==> src/rtl/shift_arbiter_pkg.sv <==
// Shared constants for the two-requester shift arbiter: widths, requester count
// and the shift operation encoding.
package shift_arbiter_pkg;
    localparam int DATA_W  = 32;
    localparam int AMT_W   = 5;
    localparam int NUM_REQ = 2;

    typedef enum logic [1:0] {
        OP_SLL = 2'b00,
        OP_SRL = 2'b01,
        OP_RSV = 2'b10,
        OP_SRA = 2'b11
    } shift_op_e;

    function automatic logic op_is_reserved(input shift_op_e op);
        return op == OP_RSV;
    endfunction
endpackage

==> src/rtl/shift_arbiter_if.sv <==
// Request/response bundle of the shift arbiter; master drives requests and
// consumes responses, slave is the arbiter itself.
interface shift_arbiter_if;
    import shift_arbiter_pkg::*;

    logic              req0_valid;
    logic              req0_ready;
    logic [1:0]        req0_op;
    logic [AMT_W-1:0]  req0_amt;
    logic [DATA_W-1:0] req0_data;
    logic              req1_valid;
    logic              req1_ready;
    logic [1:0]        req1_op;
    logic [AMT_W-1:0]  req1_amt;
    logic [DATA_W-1:0] req1_data;
    logic              rsp_valid;
    logic              rsp_ready;
    logic              rsp_id;
    logic [DATA_W-1:0] rsp_data;
    logic              rsp_err;

    modport master (
        output req0_valid, req0_op, req0_amt, req0_data,
        output req1_valid, req1_op, req1_amt, req1_data,
        input  req0_ready, req1_ready,
        input  rsp_valid, rsp_id, rsp_data, rsp_err,
        output rsp_ready
    );

    modport slave (
        input  req0_valid, req0_op, req0_amt, req0_data,
        input  req1_valid, req1_op, req1_amt, req1_data,
        output req0_ready, req1_ready,
        output rsp_valid, rsp_id, rsp_data, rsp_err,
        input  rsp_ready
    );
endinterface

==> src/rtl/shift_arbiter_core.sv <==
// Purely combinational 32-bit shifter shared by both requesters.
module shift_core
    import shift_arbiter_pkg::*;
(
    input  shift_op_e         op,
    input  logic [AMT_W-1:0]  amt,
    input  logic [DATA_W-1:0] data,
    output logic [DATA_W-1:0] result
);
    always_comb begin
        result = '0;
        unique case (op)
            OP_SLL:  result = data << amt;
            OP_SRL:  result = data >> amt;
            OP_SRA:  result = DATA_W'($signed(data) >>> amt);
            default: result = '0;
        endcase
    end
endmodule

==> src/rtl/shift_arbiter.sv <==
// Round-robin arbiter feeding one shared shifter through an issue register and
// a result register, with full backpressure from the response side.
module shift_arbiter
    import shift_arbiter_pkg::*;
(
    input  logic           clk,
    input  logic           rst,
    shift_arbiter_if.slave bus
);
    logic [NUM_REQ-1:0] valid_vec;
    logic [NUM_REQ-1:0] ready_vec;
    logic [1:0]         op_vec   [NUM_REQ];
    logic [AMT_W-1:0]   amt_vec  [NUM_REQ];
    logic [DATA_W-1:0]  data_vec [NUM_REQ];

    logic              last_grant_reg;
    logic              issue_valid_reg;
    shift_op_e         issue_op_reg;
    logic [AMT_W-1:0]  issue_amt_reg;
    logic [DATA_W-1:0] issue_data_reg;
    logic              issue_id_reg;
    logic              rsp_valid_reg;
    logic              rsp_id_reg;
    logic [DATA_W-1:0] rsp_data_reg;
    logic              rsp_err_reg;

    logic              grant_id;
    logic              res_advance;
    logic              issue_free;
    logic              accept;
    logic [DATA_W-1:0] core_result;

    assign valid_vec   = {bus.req1_valid, bus.req0_valid};
    assign op_vec[0]   = bus.req0_op;
    assign op_vec[1]   = bus.req1_op;
    assign amt_vec[0]  = bus.req0_amt;
    assign amt_vec[1]  = bus.req1_amt;
    assign data_vec[0] = bus.req0_data;
    assign data_vec[1] = bus.req1_data;

    // On a tie the requester that did not win last time goes first.
    assign grant_id    = (valid_vec == 2'b11) ? ~last_grant_reg : valid_vec[1];
    assign res_advance = !rsp_valid_reg || bus.rsp_ready;
    assign issue_free  = !issue_valid_reg || res_advance;

    generate
        for (genvar gi = 0; gi < NUM_REQ; gi++) begin : g_ready
            assign ready_vec[gi] = !rst && issue_free && valid_vec[gi]
                                   && (grant_id == (gi == 1));
        end
    endgenerate

    assign accept         = |(valid_vec & ready_vec);
    assign bus.req0_ready = ready_vec[0];
    assign bus.req1_ready = ready_vec[1];

    shift_core u_core (
        .op     (issue_op_reg),
        .amt    (issue_amt_reg),
        .data   (issue_data_reg),
        .result (core_result)
    );

    always_ff @(posedge clk) begin
        if (rst) begin
            last_grant_reg  <= 1'b1;
            issue_valid_reg <= 1'b0;
            issue_op_reg    <= OP_SLL;
            issue_amt_reg   <= '0;
            issue_data_reg  <= '0;
            issue_id_reg    <= 1'b0;
            rsp_valid_reg   <= 1'b0;
            rsp_id_reg      <= 1'b0;
            rsp_data_reg    <= '0;
            rsp_err_reg     <= 1'b0;
        end else begin
            if (accept) begin
                issue_valid_reg <= 1'b1;
                issue_op_reg    <= shift_op_e'(op_vec[grant_id]);
                issue_amt_reg   <= amt_vec[grant_id];
                issue_data_reg  <= data_vec[grant_id];
                issue_id_reg    <= grant_id;
                last_grant_reg  <= grant_id;
            end else if (res_advance) begin
                issue_valid_reg <= 1'b0;
            end
            // Result payload only reloads when a real entry moves up, so a stalled
            // or drained response keeps its last value.
            if (res_advance) begin
                rsp_valid_reg <= issue_valid_reg;
                if (issue_valid_reg) begin
                    rsp_id_reg   <= issue_id_reg;
                    rsp_data_reg <= core_result;
                    rsp_err_reg  <= op_is_reserved(issue_op_reg);
                end
            end
        end
    end

    assign bus.rsp_valid = rsp_valid_reg;
    assign bus.rsp_id    = rsp_id_reg;
    assign bus.rsp_data  = rsp_data_reg;
    assign bus.rsp_err   = rsp_err_reg;
endmodule

==> src/flat_wrapper.sv <==
// flat-port wrapper written by rule: the top's interface ports become plain ports
module shift_arbiter_flat import shift_arbiter_pkg::*;
  (clk, rst, bus_req0_valid, bus_req0_op, bus_req0_amt, bus_req0_data, bus_req1_valid, bus_req1_op, bus_req1_amt, bus_req1_data, bus_req0_ready, bus_req1_ready, bus_rsp_valid, bus_rsp_id, bus_rsp_data, bus_rsp_err, bus_rsp_ready);
  shift_arbiter_if bus_i ();
  input  logic clk;
  input  logic rst;
  input wire logic [$bits(bus_i.req0_valid)-1:0] bus_req0_valid;
  input wire logic [$bits(bus_i.req0_op)-1:0] bus_req0_op;
  input wire logic [$bits(bus_i.req0_amt)-1:0] bus_req0_amt;
  input wire logic [$bits(bus_i.req0_data)-1:0] bus_req0_data;
  input wire logic [$bits(bus_i.req1_valid)-1:0] bus_req1_valid;
  input wire logic [$bits(bus_i.req1_op)-1:0] bus_req1_op;
  input wire logic [$bits(bus_i.req1_amt)-1:0] bus_req1_amt;
  input wire logic [$bits(bus_i.req1_data)-1:0] bus_req1_data;
  output wire logic [$bits(bus_i.req0_ready)-1:0] bus_req0_ready;
  output wire logic [$bits(bus_i.req1_ready)-1:0] bus_req1_ready;
  output wire logic [$bits(bus_i.rsp_valid)-1:0] bus_rsp_valid;
  output wire logic [$bits(bus_i.rsp_id)-1:0] bus_rsp_id;
  output wire logic [$bits(bus_i.rsp_data)-1:0] bus_rsp_data;
  output wire logic [$bits(bus_i.rsp_err)-1:0] bus_rsp_err;
  input wire logic [$bits(bus_i.rsp_ready)-1:0] bus_rsp_ready;
  assign bus_i.req0_valid = bus_req0_valid;
  assign bus_i.req0_op = bus_req0_op;
  assign bus_i.req0_amt = bus_req0_amt;
  assign bus_i.req0_data = bus_req0_data;
  assign bus_i.req1_valid = bus_req1_valid;
  assign bus_i.req1_op = bus_req1_op;
  assign bus_i.req1_amt = bus_req1_amt;
  assign bus_i.req1_data = bus_req1_data;
  assign bus_req0_ready = bus_i.req0_ready;
  assign bus_req1_ready = bus_i.req1_ready;
  assign bus_rsp_valid = bus_i.rsp_valid;
  assign bus_rsp_id = bus_i.rsp_id;
  assign bus_rsp_data = bus_i.rsp_data;
  assign bus_rsp_err = bus_i.rsp_err;
  assign bus_i.rsp_ready = bus_rsp_ready;
  shift_arbiter u_core (.clk(clk), .rst(rst), .bus(bus_i));
endmodule
==> config.mk <==
export PLATFORM = asap7
export DESIGN_NAME = shift_arbiter_flat
export DESIGN_NICKNAME = d
export VERILOG_FILES = /design/src/rtl/shift_arbiter_pkg.sv /design/src/rtl/shift_arbiter_if.sv /design/src/rtl/shift_arbiter_core.sv /design/src/rtl/shift_arbiter.sv /design/src/flat_wrapper.sv
export SDC_FILE = /design/constraint.sdc
export NUM_CORES = 1
export LEC_CHECK = 0
export ABC_AREA = 1
export BUFFER_PORTS_ARGS = -buffer_cell BUFx2_ASAP7_75t_R
export CORE_ASPECT_RATIO = 1.75
export CORE_MARGIN = 2
export CORE_UTILIZATION = 28
export CORNER = BC
export DETAILED_ROUTE_END_ITERATION = 6
export PLACE_DENSITY = 0.47
export SYNTH_ARGS = -nofsm -noshare
export SYNTH_HDL_FRONTEND = slang
export SYNTH_SLANG_ARGS = --single-unit
==> constraint.sdc <==
# times in ps, capacitances in fF
create_clock -name clk -period 265 [get_ports clk]
set_clock_uncertainty 5 [all_clocks]
set_input_delay 26.5 -clock clk [delete_from_list [all_inputs] [get_ports clk]]
set_output_delay 26.5 -clock clk [all_outputs]
set_load 10 [all_outputs]
# [Word level (Yosys, flattened, before mapping)]
# Cells that the tools add are included.
# W data, S select, Z words.
[word_totals] inputBits=83 reg_bits=77 out_inout_bits=37
[op_classes] n_bitwise=4 n_eq_ne=4 n_mux=13 reduce_logical=14 n_shift=3 magnitude_cmp=1
[op_table] operator="$mux W32" count=3
[op_table] operator="$pmux W32 S3" count=1
[op_table] operator="$shl A32 B5 Y32" count=1
[op_table] operator="$shr A32 B5 Y32" count=1
[op_table] operator="$sshr A32 B5 Y32" count=1
[op_table] operator="$mux W5" count=3
[op_table] operator="$eq A2 B2 Y1 const B" count=3
[op_table] operator="$mux W2" count=3
[op_table] operator="$logic_and A1 B1 Y1" count=5
[op_table] operator="$logic_not A1 Y1" count=3
[op_table] operator="$mux W1" count=3
[op_table] operator="$and A2 B2 Y2" count=1
[op_table] operator="$eq A2 B1 Y1 const B" count=1
[op_table] operator="$ge A2 B2 Y1 const B" count=1
[op_table] operator="$logic_not A2 Y1" count=1
[op_table] operator="$logic_or A1 B1 Y1" count=2
[op_table] operator="$not A1 Y1" count=2
[op_table] operator="$not A1 Y2" count=1
[op_table] operator="$reduce_and A2 Y1" count=1
[op_table] operator="$reduce_bool A2 Y1" count=1
[op_table] operator="$reduce_or A2 Y1" count=1

# [Depth between registers and ports, before layout]
# Gate-level depths: netlist of the first run.
[logic_depth] word_depth=9 depth_mapped=12 ltp_nobuf=11

# [By module]
# From an unflattened synthesis of the first run, not the netlist that was laid out.
[unflattened] cells_unflattened=1296 hier_area_um2=139.676
[modules_own_cells] mod="shift_core" seq_area_each_um2=0.000 area_each_um2=76.078 n_inst=1 cells_per_inst=749
[modules_own_cells] mod="shift_arbiter" seq_area_each_um2=22.453 area_each_um2=63.598 n_inst=1 cells_per_inst=547

# [Worst setup path after synthesis of the first run]
# OpenSTA, ideal clock, no wires.
[synth_path] path_kind="flip-flop to flip-flop" startpoint="reg u_core.rsp_valid_reg, in the netlist u_core.bus.rsp_valid" endpoint="reg u_core.issue_data_reg[23]" required_time_ps=244.9 setup_ps=15.1 stages_incl_launch_ff=10 arrival_ps=186.3 path_slack_ps=58.6 path_cell_list="DFFHQNx1 -> NOR2x2 -> NAND2x2 -> AND3x4 -> NOR2x2 -> INVx2 -> BUFx3 -> BUFx6f -> OA21x2 -> OA21x2"
[synth_between] elab_chain_len=8 word_cells_on_any_way=10 cone_classes="bitwise: 1; reduce/logical: 9"
[synth_rtl] item="start, declared" line_no="shift_arbiter.sv:22" text="logic rsp_valid_reg;"
[synth_rtl] item="start signal, assigned" line_no="shift_arbiter.sv:90" text="rsp_valid_reg <= issue_valid_reg;"
[synth_rtl] item="$logic_not A1 Y1" line_no="shift_arbiter.sv:43" text="assign res_advance = !rsp_valid_reg || bus.rsp_ready;"
[synth_rtl] item="$logic_or A1 B1 Y1" line_no="shift_arbiter.sv:43"
[synth_rtl] item="$logic_or A1 B1 Y1" line_no="shift_arbiter.sv:44" text="assign issue_free = !issue_valid_reg || res_advance;"
[synth_rtl] item="$logic_and A1 B1 Y1 (2 in series)" line_no="shift_arbiter.sv:48" text="assign ready_vec[gi] = !rst && issue_free && valid_vec[gi]"
[synth_rtl] item="$logic_and A1 B1 Y1" line_no="shift_arbiter.sv:49" text="&& (grant_id == (gi == 1));"
[synth_rtl] item="via bus_req1_ready" line_no="flat_wrapper.sv:16" text="output wire logic [$bits(bus_i.req1_ready)-1:0] bus_req1_ready;"
[synth_rtl] item="$and A2 B2 Y2" line_no="shift_arbiter.sv:53" text="assign accept = |(valid_vec & ready_vec);"
[synth_rtl] item="$reduce_or A2 Y1" line_no="shift_arbiter.sv:53"
[synth_rtl] item="end signal, assigned" line_no="shift_arbiter.sv:81" text="issue_data_reg <= data_vec[grant_id];"
[synth_rtl] item="end, declared" line_no="shift_arbiter.sv:20" text="logic [DATA_W-1:0] issue_data_reg;"
# The timed path passes the listed nets, and every way through them passes these cells.
# A chain may end at the register's enable or synchronous reset.

# [Worst setup path after layout of the first run]
[layout_path] startpoint="reg u_core.issue_amt_reg[0]" endpoint="reg u_core.rsp_data_reg[16], in the netlist u_core.bus.rsp_data[16]"
[layout_between] elab_chain_len=2 word_cells_on_any_way=4 cone_classes="shift: 3; mux: 1"
[layout_rtl] item="start, declared" line_no="shift_arbiter.sv:19" text="logic [AMT_W-1:0] issue_amt_reg;"
[layout_rtl] item="start signal, assigned" line_no="shift_arbiter.sv:80" text="issue_amt_reg <= amt_vec[grant_id];"
[layout_rtl] item="$sshr A32 B5 Y32 (tied with other cells)" line_no="shift_arbiter_core.sv:15" text="OP_SRA: result = DATA_W'($signed(data) >>> amt);"
[layout_rtl] item="$pmux W32 S3 *" line_no="shift_arbiter_core.sv:12" text="unique case (op)"
[layout_rtl] item="end signal, assigned" line_no="shift_arbiter.sv:93" text="rsp_data_reg <= core_result;"
[layout_rtl] item="end, declared" line_no="shift_arbiter.sv:24" text="logic [DATA_W-1:0] rsp_data_reg;"
# Every way passes the cells marked *; elsewhere a longest branch is shown, timed or not.

==> results of run 1 <==
-- critical path: stages (launching register included) --
cell and delay (ps):
DFFHQNx2 48, BUFx6f 29, NAND2x1 45, AO21x1 24
AO21x1 19, NAND2x1 13, NAND2x1 12, NAND2x1 12
NAND2x1 11, AOI21x1 9
-- worst paths after layout --
check / slack [ps] / endpoint / start / cells after the start
min: 5 / u_core.issue_op_reg[0] / bus_req1_op[0] / 3
max: 4 / u_core.bus.rsp_data[16] / u_core.issue_amt_reg[0] / 9
max reg2reg: 4 / u_core.bus.rsp_data[16] / u_core.issue_amt_reg[0] / 9
min reg2reg: 41 / u_core.bus.rsp_data[6] / u_core.bus.rsp_data[6] / 2
-- per-layer routing --
layer	track usage	up-vias
M1	-	4067
M2	0.134	5439
M3	0.164	349
M4	0.0168	94
M5	0.0263	0
M6	0	0
M7	0	-
-- cells in the final DEF (no fill, tap or decap), types with 15 or more instances in the layout --
cell	instances
NAND2x1	123
AOI21x1	198
OA21x2	103
BUFx3	31
NAND2x2	19
AND2x2	46
DFFHQNx1	73
BUFx6f	15
NOR2x1	65
OAI21x1	135
AO21x1	123
INVx1	98
AND3x1	17
BUFx2	122
-- what timing repair did --
action / 4_1_cts / 5_1_grt
endpoints found under the hold margin: 1 / 0
setup buffers: 0 / 0
hold buffers: 1 / 0
-- cells by family after synthesis --
logic type	count (synthesis)	share of synthesized area
DFF	77	0.177
buffers and inverters	199	0.108
AOI/OAI and AO/OA	571	0.486
and+or+nand+nor	305	0.229
-- stage by stage --
| step | total power [µW] | cells |
|---|---|---|
| after floorplan | 1330 | 1152 |
| after global placement | 1460 | 1438 |
| after detailed placement | 1460 | 1438 |
| after CTS | 1870 | 1455 |
| after global routing | 1920 | 1455 |
| final | 1850 | 1455 |
-- power by group --
part | internal, µW | switching [µW]
logic | 327 | 601
registers | 492 | 25.5
clock network | 242 | 167
-- cell usage after synthesis (2+ instances only) --
cell        n
AOI21x1   198
OAI21x1   135
AO21x1    123
NAND2x1   123
OA21x2    103
INVx1     100
DFFHQNx1   77
NOR2x1     65
AND2x2     46
BUFx2      46
NAND2x2    19
AND3x1     17
BUFx3      16
BUFx6f      9
INVx2       9
OR2x2       9
NOR3x1      8
NOR2x2      5
OR3x1       5
AOI211x1    4
BUFx12f     4
BUFx4       4
INVx3       4
AO21x2      3
BUFx4f      3
NAND3x1     3
AND3x4      2
AO221x1     2
BUFx5       2
-- area by class of cell --
class	instances	share of cell area
Clock inverter	2	0.00103
Timing Repair Buffer	166	0.0967
Multi-Input combinational cell	876	0.645
Clock buffer	14	0.0172
Inverter	114	0.0377
Sequential cell	77	0.160
Tap cell	206	0.0426
==> metrics, run 1 <==
final core occ=0.316; Final min period=261 ps; Area Growth Syn to Fin=10.9%; CP Capture Type=flop; area of the core=~450 µm²; synthesized area per cell=0.110 µm²; Clock Path Buffers=2; CTS root buf=BUFx8; M4 WL post-DR=179 µm; grt total ovfl=0; Synth area leader=AOI21x1; vias per inst=just under 7; ant diodes=0; Die Width=20.1 µm; antenna viol nets, final=0; Synth area leaders=AOI21x1, DFFHQNx1, OAI21x1, AO21x1, NAND2x1; Die Ht=32.2 µm; worst min path class=in -> reg; area of the multi-input gates=91.0 µm²; vias in the first global route=9534; DRT Pass-1 Iters=4; max-slew violations=0; status=complete, no violations; Worst slew margin=0.622; critical path class=reg -> reg; final wirelength=roughly 3800 µm; TNS Setup=0 ps; Filler Cells Inserted=2291; Max Cap Viol=0; post-synth top area share=0.182; IO Count=between 100 and 150; fin crit share=0.983; Area after DPL=138 µm²; port bufs=119; Max Fanout on Critical Path=38; HPWL after detailed placement=3310 µm; PD cells=13100 nW/µm²; RSZ-0062 raised after global routing=false; final hold violation count=0; vias=9949; worst hold slack=roughly 4.9 ps; M3 wire length=2090 µm; Yosys warning count=1; Synth Net Count=roughly 1200; post-cts sizing count=0; H-tree Lvls=3; CTS Sinks=77; nets=between 1000 and 1500; Unique masters post-synth=37; Clock Latency Late Sink=44 ps; Die ar.=647 µm²; Worst-path clk slew=14 ps; largest net degree at the start of global routing=45; M2 wire length=between 1000 and 1500 µm; Initial Utilization=0.285; worst vdd ir=3570 µV; critical path data required time=302 ps; CTS tree=built; share of cells above drive strength 1=0.314; number of remaining DRC errors=0; Synth Flop Type=DFFHQNx1; Seq/Total Area, Yosys=0.177; Place WS=22.8 ps; register area=around 23 µm²; # setup viols final=0; total CTS buffers=9; post-synthesis async set-or-reset flop share=0; #FFs+latches synth=77; starting DRC count in detailed routing=between 150 and 200; GP Congestion=0.605; fmax=3840 MHz; first-pass GRT wire length=around 5700 µm; Post-Synthesis Cell Area=127 µm²; FP Rows=103; Worst-Margin Slew=121 ps; cell count after synthesis=1152; Leak Pwr=roughly 0.09 µW; wire length per cell=2.62 µm; max layer used=M5; Critical Path AT=298 ps; post-route cell area=141 µm²; Setup WS post-layout=roughly 4.4 ps; total routing usage reported by global routing=0.0713; type of origin of the critical path=flop
(Power assumes the default switching activity.)
==> run 2, diff against run 1 <==
- PLACE_DENSITY: 0.47 -> unset
- PLACE_DENSITY_LB_ADDON: unset -> 0.08
==> run 2 against run 1 <==
Utilization fell by 0.095 points. Maximum frequency is 7.9% higher. Die area did not move. Total power is 2.9% lower. Sequential power about the same. Via count decreased by 0.86%. Wire length is 3.7% higher. Largest cell class unchanged.
==> metrics, run 2 (synthesis results as in run 1) <==
status=complete, no violations (unchanged); worst r2r src=u_core.issue_amt_reg[1] (was u_core.issue_amt_reg[0]); Post-CTS Setup Bufs=0 (unchanged); M2 wire length=1470 µm (was 1350 µm); hold_sp=bus_req1_data[2] (was bus_req1_op[0]); Max Cap Viol=0 (unchanged); TNS Setup=0 ps (unchanged); H-tree Lvls=3 (unchanged); GP Congestion=0.597 (was 0.605); Hold Path Sink=u_core.issue_data_reg[2] (was u_core.issue_op_reg[0]); worst hold slack=4.88 ps (was 4.94 ps); max-slew violations=0 (unchanged); Max Fanout on Critical Path=40 (was 38); total CTS buffers=9 (unchanged); nets=1328 (was 1327); wire length per cell=2.71 µm (was 2.62 µm); M4 WL post-DR=180 µm (was 179 µm); register area=22.5 µm² (unchanged); Clock Latency Late Sink=44 ps (about the same); Die Ht=32.2 µm (unchanged); # setup viols final=0 (unchanged); CTS Sinks=77 (unchanged); CP cell instances=OA21x2, INVx1, BUFx3, AND2x2, BUFx2 (was BUFx6f, NAND2x1, AO21x1, AO21x1, NAND2x1, NAND2x1, NAND2x1, NAND2x1, AOI21x1); Die ar.=647 µm² (unchanged); Worst-path clk slew=13 ps (was 14 ps); final wirelength=3950 µm (was 3810 µm); starting DRC count in detailed routing=91 (was 151); Place WS=35.0 ps (was 22.8 ps); Worst-Margin Slew=115 ps (was 121 ps); type of origin of the critical path=flop (unchanged); Die Width=20.1 µm (unchanged); area of the core=446 µm² (unchanged); number of remaining DRC errors=0 (unchanged); hold buffers post-CTS=1 (unchanged); total routing usage reported by global routing=0.0734 (was 0.0713); RR Endpoint=u_core.bus.rsp_data[9] (was u_core.bus.rsp_data[16]); share of cells above drive strength 1=0.314 (about the same); Final min period=241 ps (was 261 ps); Critical Path AT=210 ps (was 298 ps); port bufs=119 (unchanged); slowest CP cell=DFFHQNx1 (was DFFHQNx2); most frequent cells in the layout=AOI21x1, OAI21x1, BUFx2 (was AOI21x1, OAI21x1, NAND2x1, AO21x1, BUFx2); vias=9863 (was 9949); Area Growth Syn to Fin=10.6% (was 10.9%); Sw Share=0.439 (was 0.428); fmax=4140 MHz (was 3840 MHz); critical path class=reg -> out (was reg -> reg); Worst slew margin=0.641 (was 0.622); sw power=790 µW (was 793 µW); hold path depth=3 (unchanged); CP Capture Type=primary output (was flop); HPWL after detailed placement=3390 µm (was 3310 µm); post-cts sizing count=0 (unchanged); final core occ=0.315 (was 0.316); combinational fraction of design power=0.514 (was 0.500); FP Rows=103 (unchanged); CTS tree=built (unchanged); PD cells=12800 nW/µm² (was 13100 nW/µm²); ant diodes=0 (unchanged); R2R setup slack=33 ps (was 4 ps); largest net degree at the start of global routing=45 (unchanged); CP max stage delay=38 ps (was 48 ps); worst-case reg-to-reg path depth=9 (unchanged); area of the multi-input gates=91.0 µm² (unchanged); clock share of power=0.197 (was 0.221); Area after DPL=138 µm² (about the same); most common cell after layout, fill and taps aside=AOI21x1 (unchanged); Worst Path Buf+Inv=3 (was 1); first-pass GRT wire length=5840 µm (was 5740 µm); CTS root buf=BUFx8 (unchanged); RSZ-0062 raised after global routing=false (unchanged); vias per inst=6.77 (was 6.84); DRT Pass-1 Iters=4 (unchanged); Leak Pwr=0.0870 µW (was 0.0876 µW); worst min path class=in -> reg (unchanged); final hold violation count=0 (unchanged); Setup WS post-layout=23.5 ps (was 4.38 ps); vias in the first global route=9347 (was 9534); Cell Int Power=1010 µW (was 1060 µW); M3 wire length=2180 µm (was 2090 µm); fin crit share=0.911 (was 0.983); delay-heaviest family, CP=buffers and inverters (was simple AND/OR/NAND/NOR gates); grt total ovfl=0 (unchanged); Flop pwr share=0.289 (was 0.279); worst vdd ir=3430 µV (was 3570 µV); post-route cell area=141 µm² (about the same); critical path data required time=234 ps (was 302 ps); Filler Cells Inserted=2316 (was 2291); Initial Utilization=0.285 (unchanged); antenna viol nets, final=0 (unchanged); IO Count=120 (unchanged); Clock Path Buffers=2 (unchanged)
[run 2: cell types whose count changed in the layout (fill, tap and decap cells not counted), sizes merged]
| cell | before | now |
|---|---|---|
| BUF | 180 | 182 |
| INV | 116 | 115 |
[run 2: stage by stage]
step / cells / power, µW
6_report: 1456 / 1800
5_1_grt: 1456 / 1870
4_1_cts: 1456 / 1820
3_5_place_dp: 1439 / 1470
3_3_place_gp: 1439 / 1470
2_1_floorplan: 1152 / 1330
[run 2: layout make-up]
cell class / count / area share
clock buffers: 15 / 0.0149
clock inverters: 1 / 0.000518
inverters: 114 / 0.0378
multi-input cells: 876 / 0.647
flip-flops and latches: 77 / 0.160
well taps: 206 / 0.0427
repair buffers: 167 / 0.0968
[run 2: power by group through the flow]
stage	clock network [µW]	logic, µW	registers (µW)
after detailed placement	0	932	534
after floorplan	0	808	523
after global routing	381	969	522
after CTS	367	933	520
final	355	925	519
after global placement	0	932	533
[run 2: routing by layer]
metal	up-vias	track usage
M3	295	0.168
M1	4069	-
M4	67	0.0180
M5	4	0.0194
M6	0	0
M2	5428	0.145
M7	-	0
[run 2: tightest hold or removal path, cell delays in order]
cell and delay (ps):
BUFx2 10, AO21x1 13, OA21x2 15
[run 2: worst max path at each step]
stage                             from                        end  slack, ps  depth (start not counted)
3_3_place_gp   u_core.issue_amt_reg[1]    u_core.bus.rsp_data[11]         35                         11
6_report         u_core.last_grant_reg             bus_req0_ready         24                          5
5_1_grt          u_core.last_grant_reg             bus_req0_ready         10                          5
2_1_floorplan     u_core.bus.rsp_valid  u_core.issue_data_reg[23]         59                          9
3_5_place_dp   u_core.issue_amt_reg[0]     u_core.bus.rsp_data[0]         35                         10
4_1_cts          u_core.last_grant_reg             bus_req0_ready         15                          5
==> run 3, diff against run 2 <==
- PLACE_DENSITY_LB_ADDON: 0.08 -> unset
==> run 3 against run 2 <==
Critical path type is now reg -> reg. Register-to-register slack worse by 2 ps. Non-clock buffer count down 1. Sequential share of layout area about the same. Wire length down 8.1%. Critical endpoint is now u_core.bus.rsp_data[27].
==> metrics, run 3 (synthesis results as in run 1) <==
largest net degree at the start of global routing=46 (was 45); fin crit share=0.885 (was 0.911); starting DRC count in detailed routing=129 (was 91); critical path data required time=294 ps (was 234 ps); Worst-path clk slew=14 ps (was 13 ps); Critical Path AT=264 ps (was 210 ps); slowest CP cell=DFFHQNx2 (was DFFHQNx1); Clock Latency Late Sink=44 ps (about the same); area of the core=446 µm² (unchanged); CP max stage delay=46 ps (was 38 ps); Area after DPL=138 µm² (about the same); vias=10000 (was 9863); delay-heaviest family, CP=compound AO/OA/AOI/OAI gates (was buffers and inverters); status=complete, no violations (unchanged); GP Congestion=0.610 (was 0.597); antenna viol nets, final=0 (unchanged); ant diodes=0 (unchanged); RSZ-0062 raised after global routing=false (unchanged); CTS Sinks=77 (unchanged); post-route insts no fill=1454 (was 1456); most frequent cells in the layout=AOI21x1, OAI21x1, NAND2x1, AO21x1, BUFx2 (was AOI21x1, OAI21x1, BUFx2); most common cell after layout, fill and taps aside=AOI21x1 (unchanged); HPWL after detailed placement=3160 µm (was 3390 µm); CTS root buf=BUFx8 (unchanged); DRT Pass-1 Iters=5 (was 4); Worst slew margin=0.608 (was 0.641); Die ar.=647 µm² (unchanged); Final min period=235 ps (was 241 ps); total routing usage reported by global routing=0.0671 (was 0.0734); Worst Path Buf+Inv=2 (was 3); fmax=4260 MHz (was 4140 MHz); final hold violation count=0 (unchanged); grt total ovfl=0 (unchanged); vias per inst=6.90 (was 6.77); nets=1327 (was 1328); vias in the first global route=9536 (was 9347); first-pass GRT wire length=5460 µm (was 5840 µm); Max Cap Viol=0 (unchanged); Worst-Margin Slew=126 ps (was 115 ps); worst vdd ir=4960 µV (was 3430 µV); CTS tree=built (unchanged); M2 wire length=1230 µm (was 1470 µm); M3 wire length=1990 µm (was 2180 µm); port bufs=119 (unchanged); M4 WL post-DR=185 µm (was 180 µm); wire length per cell=2.50 µm (was 2.71 µm); # setup viols final=0 (unchanged); total CTS buffers=9 (unchanged); critical path class=reg -> reg (was reg -> out); Die Width=20.1 µm (unchanged); Post-CTS Setup Bufs=0 (unchanged); final wirelength=3630 µm (was 3950 µm); CP cell instances=BUFx6f, BUFx6f, NAND2x2, AOI21x1, OAI21x1, NAND2x1, OAI21x1, OAI21x1, NOR2x1, AOI21x1 (was OA21x2, INVx1, BUFx3, AND2x2, BUFx2); TNS Setup=0 ps (unchanged); Clock Path Buffers=2 (unchanged); worst min path class=in -> reg (unchanged); Placed Cells=1438 (was 1439); most used cell, CP=OAI21x1; CP Capture Type=flop (was primary output); max-slew violations=0 (unchanged); Max Fanout on Critical Path=31 (was 40); H-tree Lvls=3 (unchanged); post-route cell area=141 µm² (about the same); max layer used=M7; type of origin of the critical path=flop (unchanged); Die Ht=32.2 µm (unchanged); Area Growth Syn to Fin=10.9% (was 10.6%); Leak Pwr=0.0877 µW (was 0.0870 µW); IO Count=120 (unchanged); FP Rows=103 (unchanged); number of remaining DRC errors=0 (unchanged); Initial Utilization=0.285 (unchanged); share of cells above drive strength 1=0.313 (was 0.314); PD cells=13100 nW/µm² (was 12800 nW/µm²)
[run 3: cell count changes in the layout (fill, tap and decap cells not counted), sizes merged]
cell  before  now
BUF      182  179
INV      115  116
[run 3: path summary, 6_finish.rpt]
check                     startpoint  slack [ps]                         to  cells after the start
max          u_core.issue_amt_reg[0]          30    u_core.bus.rsp_data[27]                     10
min                bus_req1_data[14]           5  u_core.issue_data_reg[14]                      3
max reg2reg  u_core.issue_amt_reg[0]          30    u_core.bus.rsp_data[27]                     10
min reg2reg  u_core.bus.rsp_data[21]          41    u_core.bus.rsp_data[21]                      2
[run 3: through the flow]
stage / total power, µW / hold WS (ps) / worst slack, ps / util
floorplan: 1330 / 34.1 / 58.6 / -
global placement: 1450 / 40.2 / 35.2 / 0.310
finish: 1850 / 5.23 / 30.4 / 0.316
global route: 1910 / 3.42 / 22.7 / 0.316
detailed placement: 1450 / 40.5 / 33.8 / 0.310
CTS: 1860 / 2.44 / 32.6 / 0.316
[run 3: metal layers]
layer  vias to the layer above  track usage
M1                        4066            -
M2                        5460        0.123
M3                         404        0.155
M4                          91       0.0149
M5                           4       0.0264
M6                           4            0
M7                           -      0.00249
[run 3: what timing repair did]
action,4_1_cts,5_1_grt
setup endpoints to repair,0,0
hold buffers,1,0
endpoints found under the hold margin,1,0
resized for setup,0,0
[run 3: worst register-to-register path: cells and delay by family, from the launching register on]
| family | cells | stage delay (ps) |
|---|---|---|
| AO/OA/AOI/OAI | 5 | 62 |
| buffers and inverters | 2 | 70 |
| flip-flops | 1 | 46 |
| AND/OR/NAND/NOR | 3 | 43 |
[run 3: where the power goes]
part	switching [µW]	total [µW]	leakage, µW	internal [µW]
logic	601	928	0.0728	327
clock network	165	411	0.00228	246
registers	23.6	515	0.0126	492
total	789	1850	0.0877	1060
[run 3: layout make-up]
class | instances | area, µm²
sequential | 77 | 22.5
tap | 206 | 6.01
timing repair buffer | 166 | 13.6
clock buffer | 13 | 2.43
multi-input combinational | 876 | 91.0
clock inverter | 2 | 0.146
fill | 2161 | 305
inverter | 114 | 5.32
